### config.mk
export PLATFORM = asap7
export DESIGN_NAME = axi4l_reg_bridge
export DESIGN_NICKNAME = d
export VERILOG_FILES = /design/src/rtl/axi4l_reg_bridge.sv
export SDC_FILE = /design/constraint.sdc
export NUM_CORES = 1
export LEC_CHECK = 0
export BUFFER_PORTS_ARGS = -buffer_cell BUFx2_ASAP7_75t_R
export CORE_UTILIZATION = 48
export CORNER = BC
export DETAILED_ROUTE_END_ITERATION = 10
export GPL_TIMING_DRIVEN = 1
export PLACE_DENSITY = 0.9
export SYNTH_ARGS = -nofsm -noshare
export SYNTH_HDL_FRONTEND = slang
export SYNTH_SLANG_ARGS = --single-unit
### constraint.sdc
# times in ps, capacitances in fF
create_clock -name clk -period 228 [get_ports clk]
set_input_delay 11.4 -clock clk [delete_from_list [all_inputs] [get_ports clk]]
set_output_delay 11.4 -clock clk [all_outputs]
set_load 3 [all_outputs]
### src/rtl/axi4l_reg_bridge.sv
// axi4l_reg_bridge: AXI4-Lite slave to single-outstanding req/ack register bus bridge.
// Ports: clk/rst (sync, active-high); s_aw*/s_w*/s_b* AXI4-Lite write channels;
// s_ar*/s_r* AXI4-Lite read channels; reg_* backend bus (req held until ack or timeout).
// Optional AXI4L_PROT_CHECK_EN: unprivileged in-window accesses get SLVERR without a bus cycle.
module axi4l_reg_bridge #(
  parameter int ADDR_W = 32,
  parameter int DATA_W = 32,
  parameter logic [ADDR_W-1:0] ADDR_BASE = 32'h4000_0000,
  parameter logic [ADDR_W-1:0] ADDR_SIZE = 32'h0000_1000,
  parameter int TIMEOUT = 16
) (
  input  logic                clk,
  input  logic                rst,
  input  logic                s_awvalid,
  output logic                s_awready,
  input  logic [ADDR_W-1:0]   s_awaddr,
  input  logic [2:0]          s_awprot,
  input  logic                s_wvalid,
  output logic                s_wready,
  input  logic [DATA_W-1:0]   s_wdata,
  input  logic [DATA_W/8-1:0] s_wstrb,
  output logic                s_bvalid,
  input  logic                s_bready,
  output logic [1:0]          s_bresp,
  input  logic                s_arvalid,
  output logic                s_arready,
  input  logic [ADDR_W-1:0]   s_araddr,
  input  logic [2:0]          s_arprot,
  output logic                s_rvalid,
  input  logic                s_rready,
  output logic [DATA_W-1:0]   s_rdata,
  output logic [1:0]          s_rresp,
  output logic                reg_req,
  output logic                reg_we,
  output logic [ADDR_W-1:0]   reg_addr,
  output logic [DATA_W-1:0]   reg_wdata,
  output logic [DATA_W/8-1:0] reg_wstrb,
  input  logic                reg_ack,
  input  logic                reg_err,
  input  logic [DATA_W-1:0]   reg_rdata
);
  localparam int SW = DATA_W / 8;
  localparam int CW = $clog2(TIMEOUT);
  localparam logic [ADDR_W-1:0] WIN_M = ADDR_SIZE - 1'b1;
  localparam logic [ADDR_W-1:0] OFF_M = WIN_M & ({ADDR_W{1'b1}} << $clog2(SW));
  localparam logic [1:0] OKAY = 2'b00, SLVERR = 2'b10, DECERR = 2'b11;
`ifdef AXI4L_PROT_CHECK_EN
  localparam bit PROT_EN = 1'b1;
`else
  localparam bit PROT_EN = 1'b0;
`endif
  typedef enum logic [2:0] {IDLE, WR_BUS, WR_RESP, RD_BUS, RD_RESP} state_t;
  state_t              state_q, state_d;
  logic                aw_held_q, aw_held_d, w_held_q, w_held_d, aw_priv_q, aw_priv_d;
  logic [ADDR_W-1:0]   aw_addr_q, aw_addr_d;
  logic [DATA_W-1:0]   w_data_q, w_data_d;
  logic [SW-1:0]       w_strb_q, w_strb_d;
  logic                prio_rd_q, prio_rd_d;
  logic [CW-1:0]       cnt_q, cnt_d;
  logic                req_q, req_d, we_q, we_d;
  logic [ADDR_W-1:0]   addr_q, addr_d;
  logic [DATA_W-1:0]   wdata_q, wdata_d, rdata_q, rdata_d;
  logic [SW-1:0]       wstrb_q, wstrb_d;
  logic                bvalid_q, bvalid_d, rvalid_q, rvalid_d;
  logic [1:0]          bresp_q, bresp_d, rresp_q, rresp_d;
  logic                ar_hs, bus_ok;
  logic                unused_prot;
  // Base is aligned to the power-of-two size, so masking the offset bits decodes the window.
  function automatic logic hit(input logic [ADDR_W-1:0] a);
    return (a & ~WIN_M) == ADDR_BASE;
  endfunction
  function automatic logic deny(input logic priv);
    return PROT_EN && !priv;
  endfunction
  assign unused_prot = ^{s_awprot[2:1], s_arprot[2:1]};
  assign s_awready = !rst && state_q == IDLE && !aw_held_q;
  assign s_wready  = !rst && state_q == IDLE && !w_held_q;
  assign s_arready = !rst && state_q == IDLE && (!(aw_held_q && w_held_q) || prio_rd_q);
  assign ar_hs     = s_arvalid && s_arready;
  assign bus_ok    = reg_ack && !reg_err;
  always_comb begin
    state_d = state_q;
    aw_held_d = aw_held_q;
    w_held_d = w_held_q;
    aw_priv_d = aw_priv_q;
    aw_addr_d = aw_addr_q;
    w_data_d = w_data_q;
    w_strb_d = w_strb_q;
    prio_rd_d = prio_rd_q;
    cnt_d = cnt_q;
    req_d = req_q;
    we_d = we_q;
    addr_d = addr_q;
    wdata_d = wdata_q;
    wstrb_d = wstrb_q;
    rdata_d = rdata_q;
    bvalid_d = bvalid_q;
    rvalid_d = rvalid_q;
    bresp_d = bresp_q;
    rresp_d = rresp_q;
    case (state_q)
      IDLE: begin
        cnt_d = '0;
        if (s_awvalid && s_awready) begin
          aw_held_d = 1'b1;
          aw_addr_d = s_awaddr;
          aw_priv_d = s_awprot[0];
        end
        if (s_wvalid && s_wready) begin
          w_held_d = 1'b1;
          w_data_d = s_wdata;
          w_strb_d = s_wstrb;
        end
        // A granted read wins; any half-captured write stays held for later.
        if (ar_hs) begin
          rdata_d = '0;
          rresp_d = hit(s_araddr) ? SLVERR : DECERR;
          if (hit(s_araddr) && !deny(s_arprot[0])) begin
            state_d = RD_BUS;
            req_d = 1'b1;
            we_d = 1'b0;
            addr_d = s_araddr & OFF_M;
          end else begin
            state_d = RD_RESP;
            rvalid_d = 1'b1;
          end
        end else if (aw_held_q && w_held_q) begin
          bresp_d = hit(aw_addr_q) ? SLVERR : DECERR;
          if (hit(aw_addr_q) && !deny(aw_priv_q)) begin
            state_d = WR_BUS;
            req_d = 1'b1;
            we_d = 1'b1;
            addr_d = aw_addr_q & OFF_M;
            wdata_d = w_data_q;
            wstrb_d = w_strb_q;
          end else begin
            state_d = WR_RESP;
            bvalid_d = 1'b1;
          end
        end
      end
      WR_BUS, RD_BUS: begin
        cnt_d = cnt_q + 1'b1;
        // Ack is checked first so an ack on the final timeout cycle still counts.
        if (reg_ack || cnt_q == CW'(TIMEOUT - 1)) begin
          req_d = 1'b0;
          if (state_q == RD_BUS) begin
            state_d = RD_RESP;
            rvalid_d = 1'b1;
            rresp_d = bus_ok ? OKAY : SLVERR;
            rdata_d = reg_ack ? reg_rdata : '0;
          end else begin
            state_d = WR_RESP;
            bvalid_d = 1'b1;
            bresp_d = bus_ok ? OKAY : SLVERR;
          end
        end
      end
      WR_RESP: if (s_bready) begin
        state_d = IDLE;
        bvalid_d = 1'b0;
        aw_held_d = 1'b0;
        w_held_d = 1'b0;
        prio_rd_d = 1'b1;
      end
      RD_RESP: if (s_rready) begin
        state_d = IDLE;
        rvalid_d = 1'b0;
        prio_rd_d = 1'b0;
      end
      default: state_d = IDLE;
    endcase
  end
  always_ff @(posedge clk) begin
    if (rst) begin
      state_q <= IDLE;
      aw_held_q <= 1'b0;
      w_held_q <= 1'b0;
      aw_priv_q <= 1'b0;
      aw_addr_q <= '0;
      w_data_q <= '0;
      w_strb_q <= '0;
      prio_rd_q <= 1'b0;
      cnt_q <= '0;
      req_q <= 1'b0;
      we_q <= 1'b0;
      addr_q <= '0;
      wdata_q <= '0;
      wstrb_q <= '0;
      rdata_q <= '0;
      bvalid_q <= 1'b0;
      rvalid_q <= 1'b0;
      bresp_q <= OKAY;
      rresp_q <= OKAY;
    end else begin
      state_q <= state_d;
      aw_held_q <= aw_held_d;
      w_held_q <= w_held_d;
      aw_priv_q <= aw_priv_d;
      aw_addr_q <= aw_addr_d;
      w_data_q <= w_data_d;
      w_strb_q <= w_strb_d;
      prio_rd_q <= prio_rd_d;
      cnt_q <= cnt_d;
      req_q <= req_d;
      we_q <= we_d;
      addr_q <= addr_d;
      wdata_q <= wdata_d;
      wstrb_q <= wstrb_d;
      rdata_q <= rdata_d;
      bvalid_q <= bvalid_d;
      rvalid_q <= rvalid_d;
      bresp_q <= bresp_d;
      rresp_q <= rresp_d;
    end
  end
  assign s_bvalid  = bvalid_q;
  assign s_bresp   = bresp_q;
  assign s_rvalid  = rvalid_q;
  assign s_rresp   = rresp_q;
  assign s_rdata   = rdata_q;
  assign reg_req   = req_q;
  assign reg_we    = we_q;
  assign reg_addr  = addr_q;
  assign reg_wdata = wdata_q;
  assign reg_wstrb = wstrb_q;
endmodule

# Word-level counts from Yosys, hierarchy flattened
# Cells that the tools add are included.
[totals] input_bits=147 regBits=186 word_cells=139 output_inout_bits=111
[classes] n_mux=58 reduce_logical=38 eq_ne=23 bitwise_logic=1 n_addsub=1
[ops] operator="two-way mux 32 bit" count=8
[ops] operator="case mux 32 bit (2 select lines)" count=1
[ops] operator="equality test 20 x 19 -> 1 bit, second input constant" count=2
[ops] operator="two-way mux 1 bit" count=23
[ops] operator="two-way mux 3 bit" count=7
[ops] operator="two-way mux 2 bit" count=9
[ops] operator="!= test 2 bit, second input constant" count=9
[ops] operator="AND reduction 4 bit" count=4
[ops] operator="case mux 3 bit (4 select lines)" count=1
[ops] operator="AND reduction 5 bit" count=2
[ops] operator="nonzero test 2 bit" count=5
[ops] operator="logical AND 1 bit" count=9
[ops] operator="!= test 3 x 2 -> 1 bit, second input constant" count=3
[ops] operator="AND reduction 3 bit" count=3
[ops] operator="!= test 2 x 1 -> 1 bit, second input constant" count=4
[ops] operator="case mux 1 bit (2 select lines)" count=4
[ops] operator="case mux 2 bit (2 select lines)" count=2
[ops] operator="case mux 4 bit (2 select lines)" count=1
[ops] operator="AND reduction 7 bit" count=1
[ops] operator="equality test 3 x 2 -> 1 bit, second input constant" count=2
[ops] operator="case mux 1 bit (3 select lines)" count=2
[ops] operator="AND reduction 6 bit" count=1
[ops] operator="nonzero test 3 bit" count=2
[ops] operator="zero test 1 bit" count=5
[ops] operator="other kinds (9)" count=11

# Depth between registers and ports, before layout
[logic_depth] word_depth=7 ltp_mapped=9 depth_no_buf=6

# Worst setup path after synthesis
# Ideal clock, no wire load.
[synth_timing] path_kind="flip-flop to flip-flop" from="reg aw_held_q" to="reg wdata_q[10] (netlist: reg_wdata[10])" synth_period_minus_slack_ps=219.7 stages_incl_launch_ff=9 setup_slack_ps=8.3 required_ps=212.8 setup_time_ps=15.2 arrival_ps=204.5 n_path_buf=2 path_cell_list="DFFHQNx1 > OR2x2 > OA211x2 > AND2x2 > OR3x1 > BUFx3 > BUFx4f > NAND2x1 > OA211x2"
[synth_via] elab_chain_cells=7
[synth_rtl] item="from (decl)" line_no="54" source="logic aw_held_q, aw_held_d, w_held_q, w_held_d, aw_priv_q, aw_priv_d;"
[synth_rtl] item="from (signal assigned)" line_no="197" source="aw_held_q <= aw_held_d;"
[synth_rtl] item="logical AND 1 bit (*)" line_no="78, 127"
[synth_rtl] item="zero test 1 bit" line_no="78" source="assign s_arready = !rst && state_q == IDLE && (!(aw_held_q && w_held_q) || prio_rd_q);"
[synth_rtl] item="logical OR 1 bit" line_no="78"
[synth_rtl] item="logical AND 1 bit" line_no="78"
[synth_rtl] item="logical AND 1 bit" line_no="79" source="assign ar_hs = s_arvalid && s_arready;"
[synth_rtl] item="NOT 1 bit (no source line)"
[synth_rtl] item="AND reduction 4 bit (no source line) (*)"
[synth_rtl] item="to (signal assigned)" line_no="208" source="wdata_q <= wdata_d;"
[synth_rtl] item="to (decl)" line_no="62" source="logic [DATA_W-1:0] wdata_q, wdata_d, rdata_q, rdata_d;"
# Mark *: on every way between the ends. The rest lies on a longest branch, timed or not.
# A chain may end at the register's enable or synchronous reset.

# Final worst setup path
[layout_timing] from="reg state_q[1]" to="out s_wready"
[layout_via] elab_chain_cells=3
[layout_rtl] item="from (decl)" line_no="53" source="state_t state_q, state_d;"
[layout_rtl] item="from (signal assigned)" line_no="196" source="state_q <= state_d;"
[layout_rtl] item="zero test 3 bit" line_no="77" source="assign s_wready = !rst && state_q == IDLE && !w_held_q;"
[layout_rtl] item="logical AND 1 bit (2 in series)" line_no="77"
[layout_rtl] item="to (decl)" line_no="19" source="output logic s_wready,"
# No other way between the ends.

==> reports/qor.tcl <==
set qor(result_of_the_run) {finished with violations}
set qor(violations) {negative hold slack}
set qor(die_x_um) 16.9
set qor(max-cap-violations) 0
set qor(path_class) {flip-flop to primary output}
set qor(finalWeightedCongestion) 0.561
set qor(place_ws_ps) -1.03
set qor(tmin_final_ps) 225
set qor(first_global_vias) 9081
set qor(insertedDiodeCount) 0
set qor(hpwl_reported_at_the_end_of_detailed_placement_um) 1700
set qor(max-slew-margin-rel_pct) 43.6
set qor(setup_repair_after_global_routing_missed_its_margin) {true}
set qor(cp_data_arrival_time_ps) 214
set qor(mostFrequentLayoutCell) {BUFx2_ASAP7_75t_R}
set qor(largest_fanout_on_the_critical_path) 19
set qor(finalHoldViolations) 1
set qor(leading_cell_types_in_the_layout_fill_and_taps_excluded) {553 x BUFx2_ASAP7_75t_R, 161 x DFFHQNx1_ASAP7_75t_R, 133 x INVx1_ASAP7_75t_R}
set qor(worstSetupEndpointType) {primary output}
set qor(cts_tree) {built}
set qor(area_delta_synth_final_pct) 46.3
set qor(min_period_over_period_pct) 98.7
set qor(clock_path_buffers) 2
set qor(num-nets-final) 1530
set qor(crit_required_ps) 217
set qor(setup_viol_count_final) 0
set qor(cts_max_level) 4
set qor(routedWlPerCell_um) 1.99
set qor(hold_path_class) {input pin to flip-flop}
set qor(multi_input_area_um2) 46.1
set qor(final-seq-area_um2) 47.3
set qor(cts-root-buf) {BUFx4_ASAP7_75t_R}
set qor(remaining_drc_errors) 0
set qor(drt-pass1-iter-count) 4
set qor(total_global_route_track_usage_pct) 11.3
set qor(yosys_register_bits) 162
set qor(clock-skew-final_ps) 7.07
set qor(vias) 9926
set qor(proportion_of_synthesized_chip_area_in_sequential_cells_pct) 44.5
set qor(numPortBuffers) 225
set qor(totalWireLength_um) 3000
set qor(final_worst_hold_slack_ps) -0.195
set qor(initial_core_util_pct) 49.2
set qor(grt_start_max_net_pins) 81
set qor(grt_first_pass_wirelength_um) 4220
set qor(cts.reportedPaths.clkPinSlew_ps) 13
set qor(max_clock_freq_mhz) 4440
set qor(clock-sinks) 162
set qor(die_area_um2) 285
set qor(worst_ir_drop_vdd_mv) 9.66
set qor(p_leak_nw) 101
set qor(io_pins) 258
set qor(fillCellCount) 864
set qor(yosysWarningCount) 1
set qor(power.density_cell_area_nw_per_um2) 26000
set qor(post_drt_via_cell_ratio) 6.60
set qor(globalRouteOverflowTotal) 0
set qor(fraction_of_layout_cells_with_a_size_suffix_above_1_pct) 56.9
set qor(finalMaxSlewViolations) 0
set qor(fp.coreArea_um2) 216
set qor(avgSynthCellArea_um2) 0.127
set qor(first_iter_violations) 245
set qor(critPathLaunchType) {flip-flop}
set qor(syn-cell-area_um2) 106
set qor(die_height_um) 16.9
set qor(numCtsBuffers) 17
set qor(syn_inst) 833
set qor(clock_latency_ps) 65
set qor(post_synth_num_cell_types) 34
set qor(post_route_setup_slack_ps) 3.01
set qor(max_slew.worst_pin.slew_ps) 181
set qor(rows) 54
set qor(antenna_violating_nets_post_route) 0
-- routing by layer --
metal	routed length [µm]	global-route usage (%)	share of wire [%]
M2	900	23.4	30
M3	1570	23.8	52
M4	340	3.08	11
M5	182	4.99	6.1
M6	1	0	0.033
M7	3	0	0.10
-- synthesized netlist by cell type --
library cell,count,area share (%)
AND5x1_ASAP7_75t_R,2,0.22
OR4x1_ASAP7_75t_R,7,0.67
AND4x1_ASAP7_75t_R,14,1.3
BUFx3_ASAP7_75t_R,8,0.66
AND2x2_ASAP7_75t_R,6,0.49
NOR2x1_ASAP7_75t_R,39,3.2
OA21x2_ASAP7_75t_R,35,3.4
AOI211x1_ASAP7_75t_R,13,2.1
OR3x1_ASAP7_75t_R,8,0.66
AND4x2_ASAP7_75t_R,1,0.11
NAND3x1_ASAP7_75t_R,2,0.30
OAI21x1_ASAP7_75t_R,3,0.33
AO22x1_ASAP7_75t_R,2,0.25
AND3x4_ASAP7_75t_R,1,0.19
BUFx4f_ASAP7_75t_R,4,0.44
INVx1_ASAP7_75t_R,133,5.5
AO221x1_ASAP7_75t_R,2,0.27
BUFx12f_ASAP7_75t_R,3,0.74
AND3x2_ASAP7_75t_R,1,0.096
XNOR2x2_ASAP7_75t_R,1,0.15
AO211x2_ASAP7_75t_R,1,0.22
BUFx2_ASAP7_75t_R,68,4.7
OR2x2_ASAP7_75t_R,5,0.41
AO32x1_ASAP7_75t_R,2,0.22
OR5x1_ASAP7_75t_R,2,0.22
AO21x1_ASAP7_75t_R,60,4.9
INVx2_ASAP7_75t_R,2,0.11
AOI21x1_ASAP7_75t_R,8,0.88
OA211x2_ASAP7_75t_R,110,12
TIELOx1_ASAP7_75t_R,1,0.041
DFFHQNx1_ASAP7_75t_R,162,44
NAND2x1_ASAP7_75t_R,87,7.2
AND3x1_ASAP7_75t_R,38,3.1
BUFx6f_ASAP7_75t_R,2,0.27
-- what timing repair did --
item | in CTS | in global routing
endpoints found under the hold margin | 125 | 60
hold buffers | 235 | 93
setup buffers | 1 | 3
endpoints found under the setup margin | 1 | 40
gates resized for setup | 3 | 13
pin swaps | 0 | 2
gates cloned | 1 | 2
-- final timing paths --
path	start	endpoint	slack (ps)	depth (start not counted)
hold / removal	s_wvalid	w_held_q$_SDFFE_PP0P_	-0.2	4
setup reg to reg	aw_addr_q[31]$_SDFFE_PP0P_	reg_wdata[27]$_SDFFE_PP0P_	3	7
hold reg to reg	s_bvalid$_SDFFE_PP0P_	s_bvalid$_SDFFE_PP0P_	37	1
setup / recovery	state_q[1]$_SDFFE_PP0P_	s_wready	3	4
-- kinds of logic after synthesis --
| kind of cell | Yosys count | synth area share, % |
|---|---|---|
| buffers and inverters | 220 | 12.4 |
| AND/OR/NAND/NOR | 213 | 18.2 |
| XOR/XNOR | 1 | 0.151 |
| AO/OA/AOI/OAI | 236 | 24.7 |
| other | 1 | 0.0412 |
| flip-flops | 162 | 44.5 |
-- flip-flops by register name, indices dropped and copies added, names as in the netlist, 2 cells and up --
signal / count
w_data_q: 32
reg_wdata: 32
w_strb_q: 4
reg_wstrb: 4
reg_addr: 10
aw_addr_q: 30
state_q: 3
cnt_q: 4
s_rresp: 2
s_rdata: 32
s_bresp: 2
-- worst max-delay path: stages (launching register included) --
cell	delay, ps
DFFHQNx1_ASAP7_75t_R	45
AND3x4_ASAP7_75t_R	29
AND3x2_ASAP7_75t_R	29
BUFx12f_ASAP7_75t_R	18
BUFx2_ASAP7_75t_R	20
-- stage by stage --
step | util [%] | instances | setup TNS [ps] | area (µm²) | power (mW)
3_5_place_dp | 57.1 | 1137 | -1.03 | 123 | 2.59
2_1_floorplan | - | 854 | 0 | 107 | 2.48
6_report | 72.0 | 1504 | 0 | 155 | 4.03
3_3_place_gp | 57.1 | 1137 | 0 | 123 | 2.58
5_1_grt | 72.0 | 1504 | -8.07 | 155 | 4.13
4_1_cts | 68.3 | 1406 | 0 | 147 | 3.90
-- final cells by class --
cell class / instances / share of cell area, %
Timing Repair Buffer: 595 / 29.1
Sequential cell: 162 / 30.4
Tap cell: 108 / 2.03
Multi-Input combinational cell: 450 / 29.7
Clock inverter: 9 / 0.967
Tie cell: 22 / 0.620
Clock buffer: 23 / 3.39
Inverter: 135 / 3.82
-- report_power, final --
group / switching (mW) / internal (mW)
sequential: 0.0784 / 1.32
combinational: 0.735 / 0.746
clock: 0.468 / 0.687
total: 1.28 / 2.75
Power figures use the tool's default switching activity.
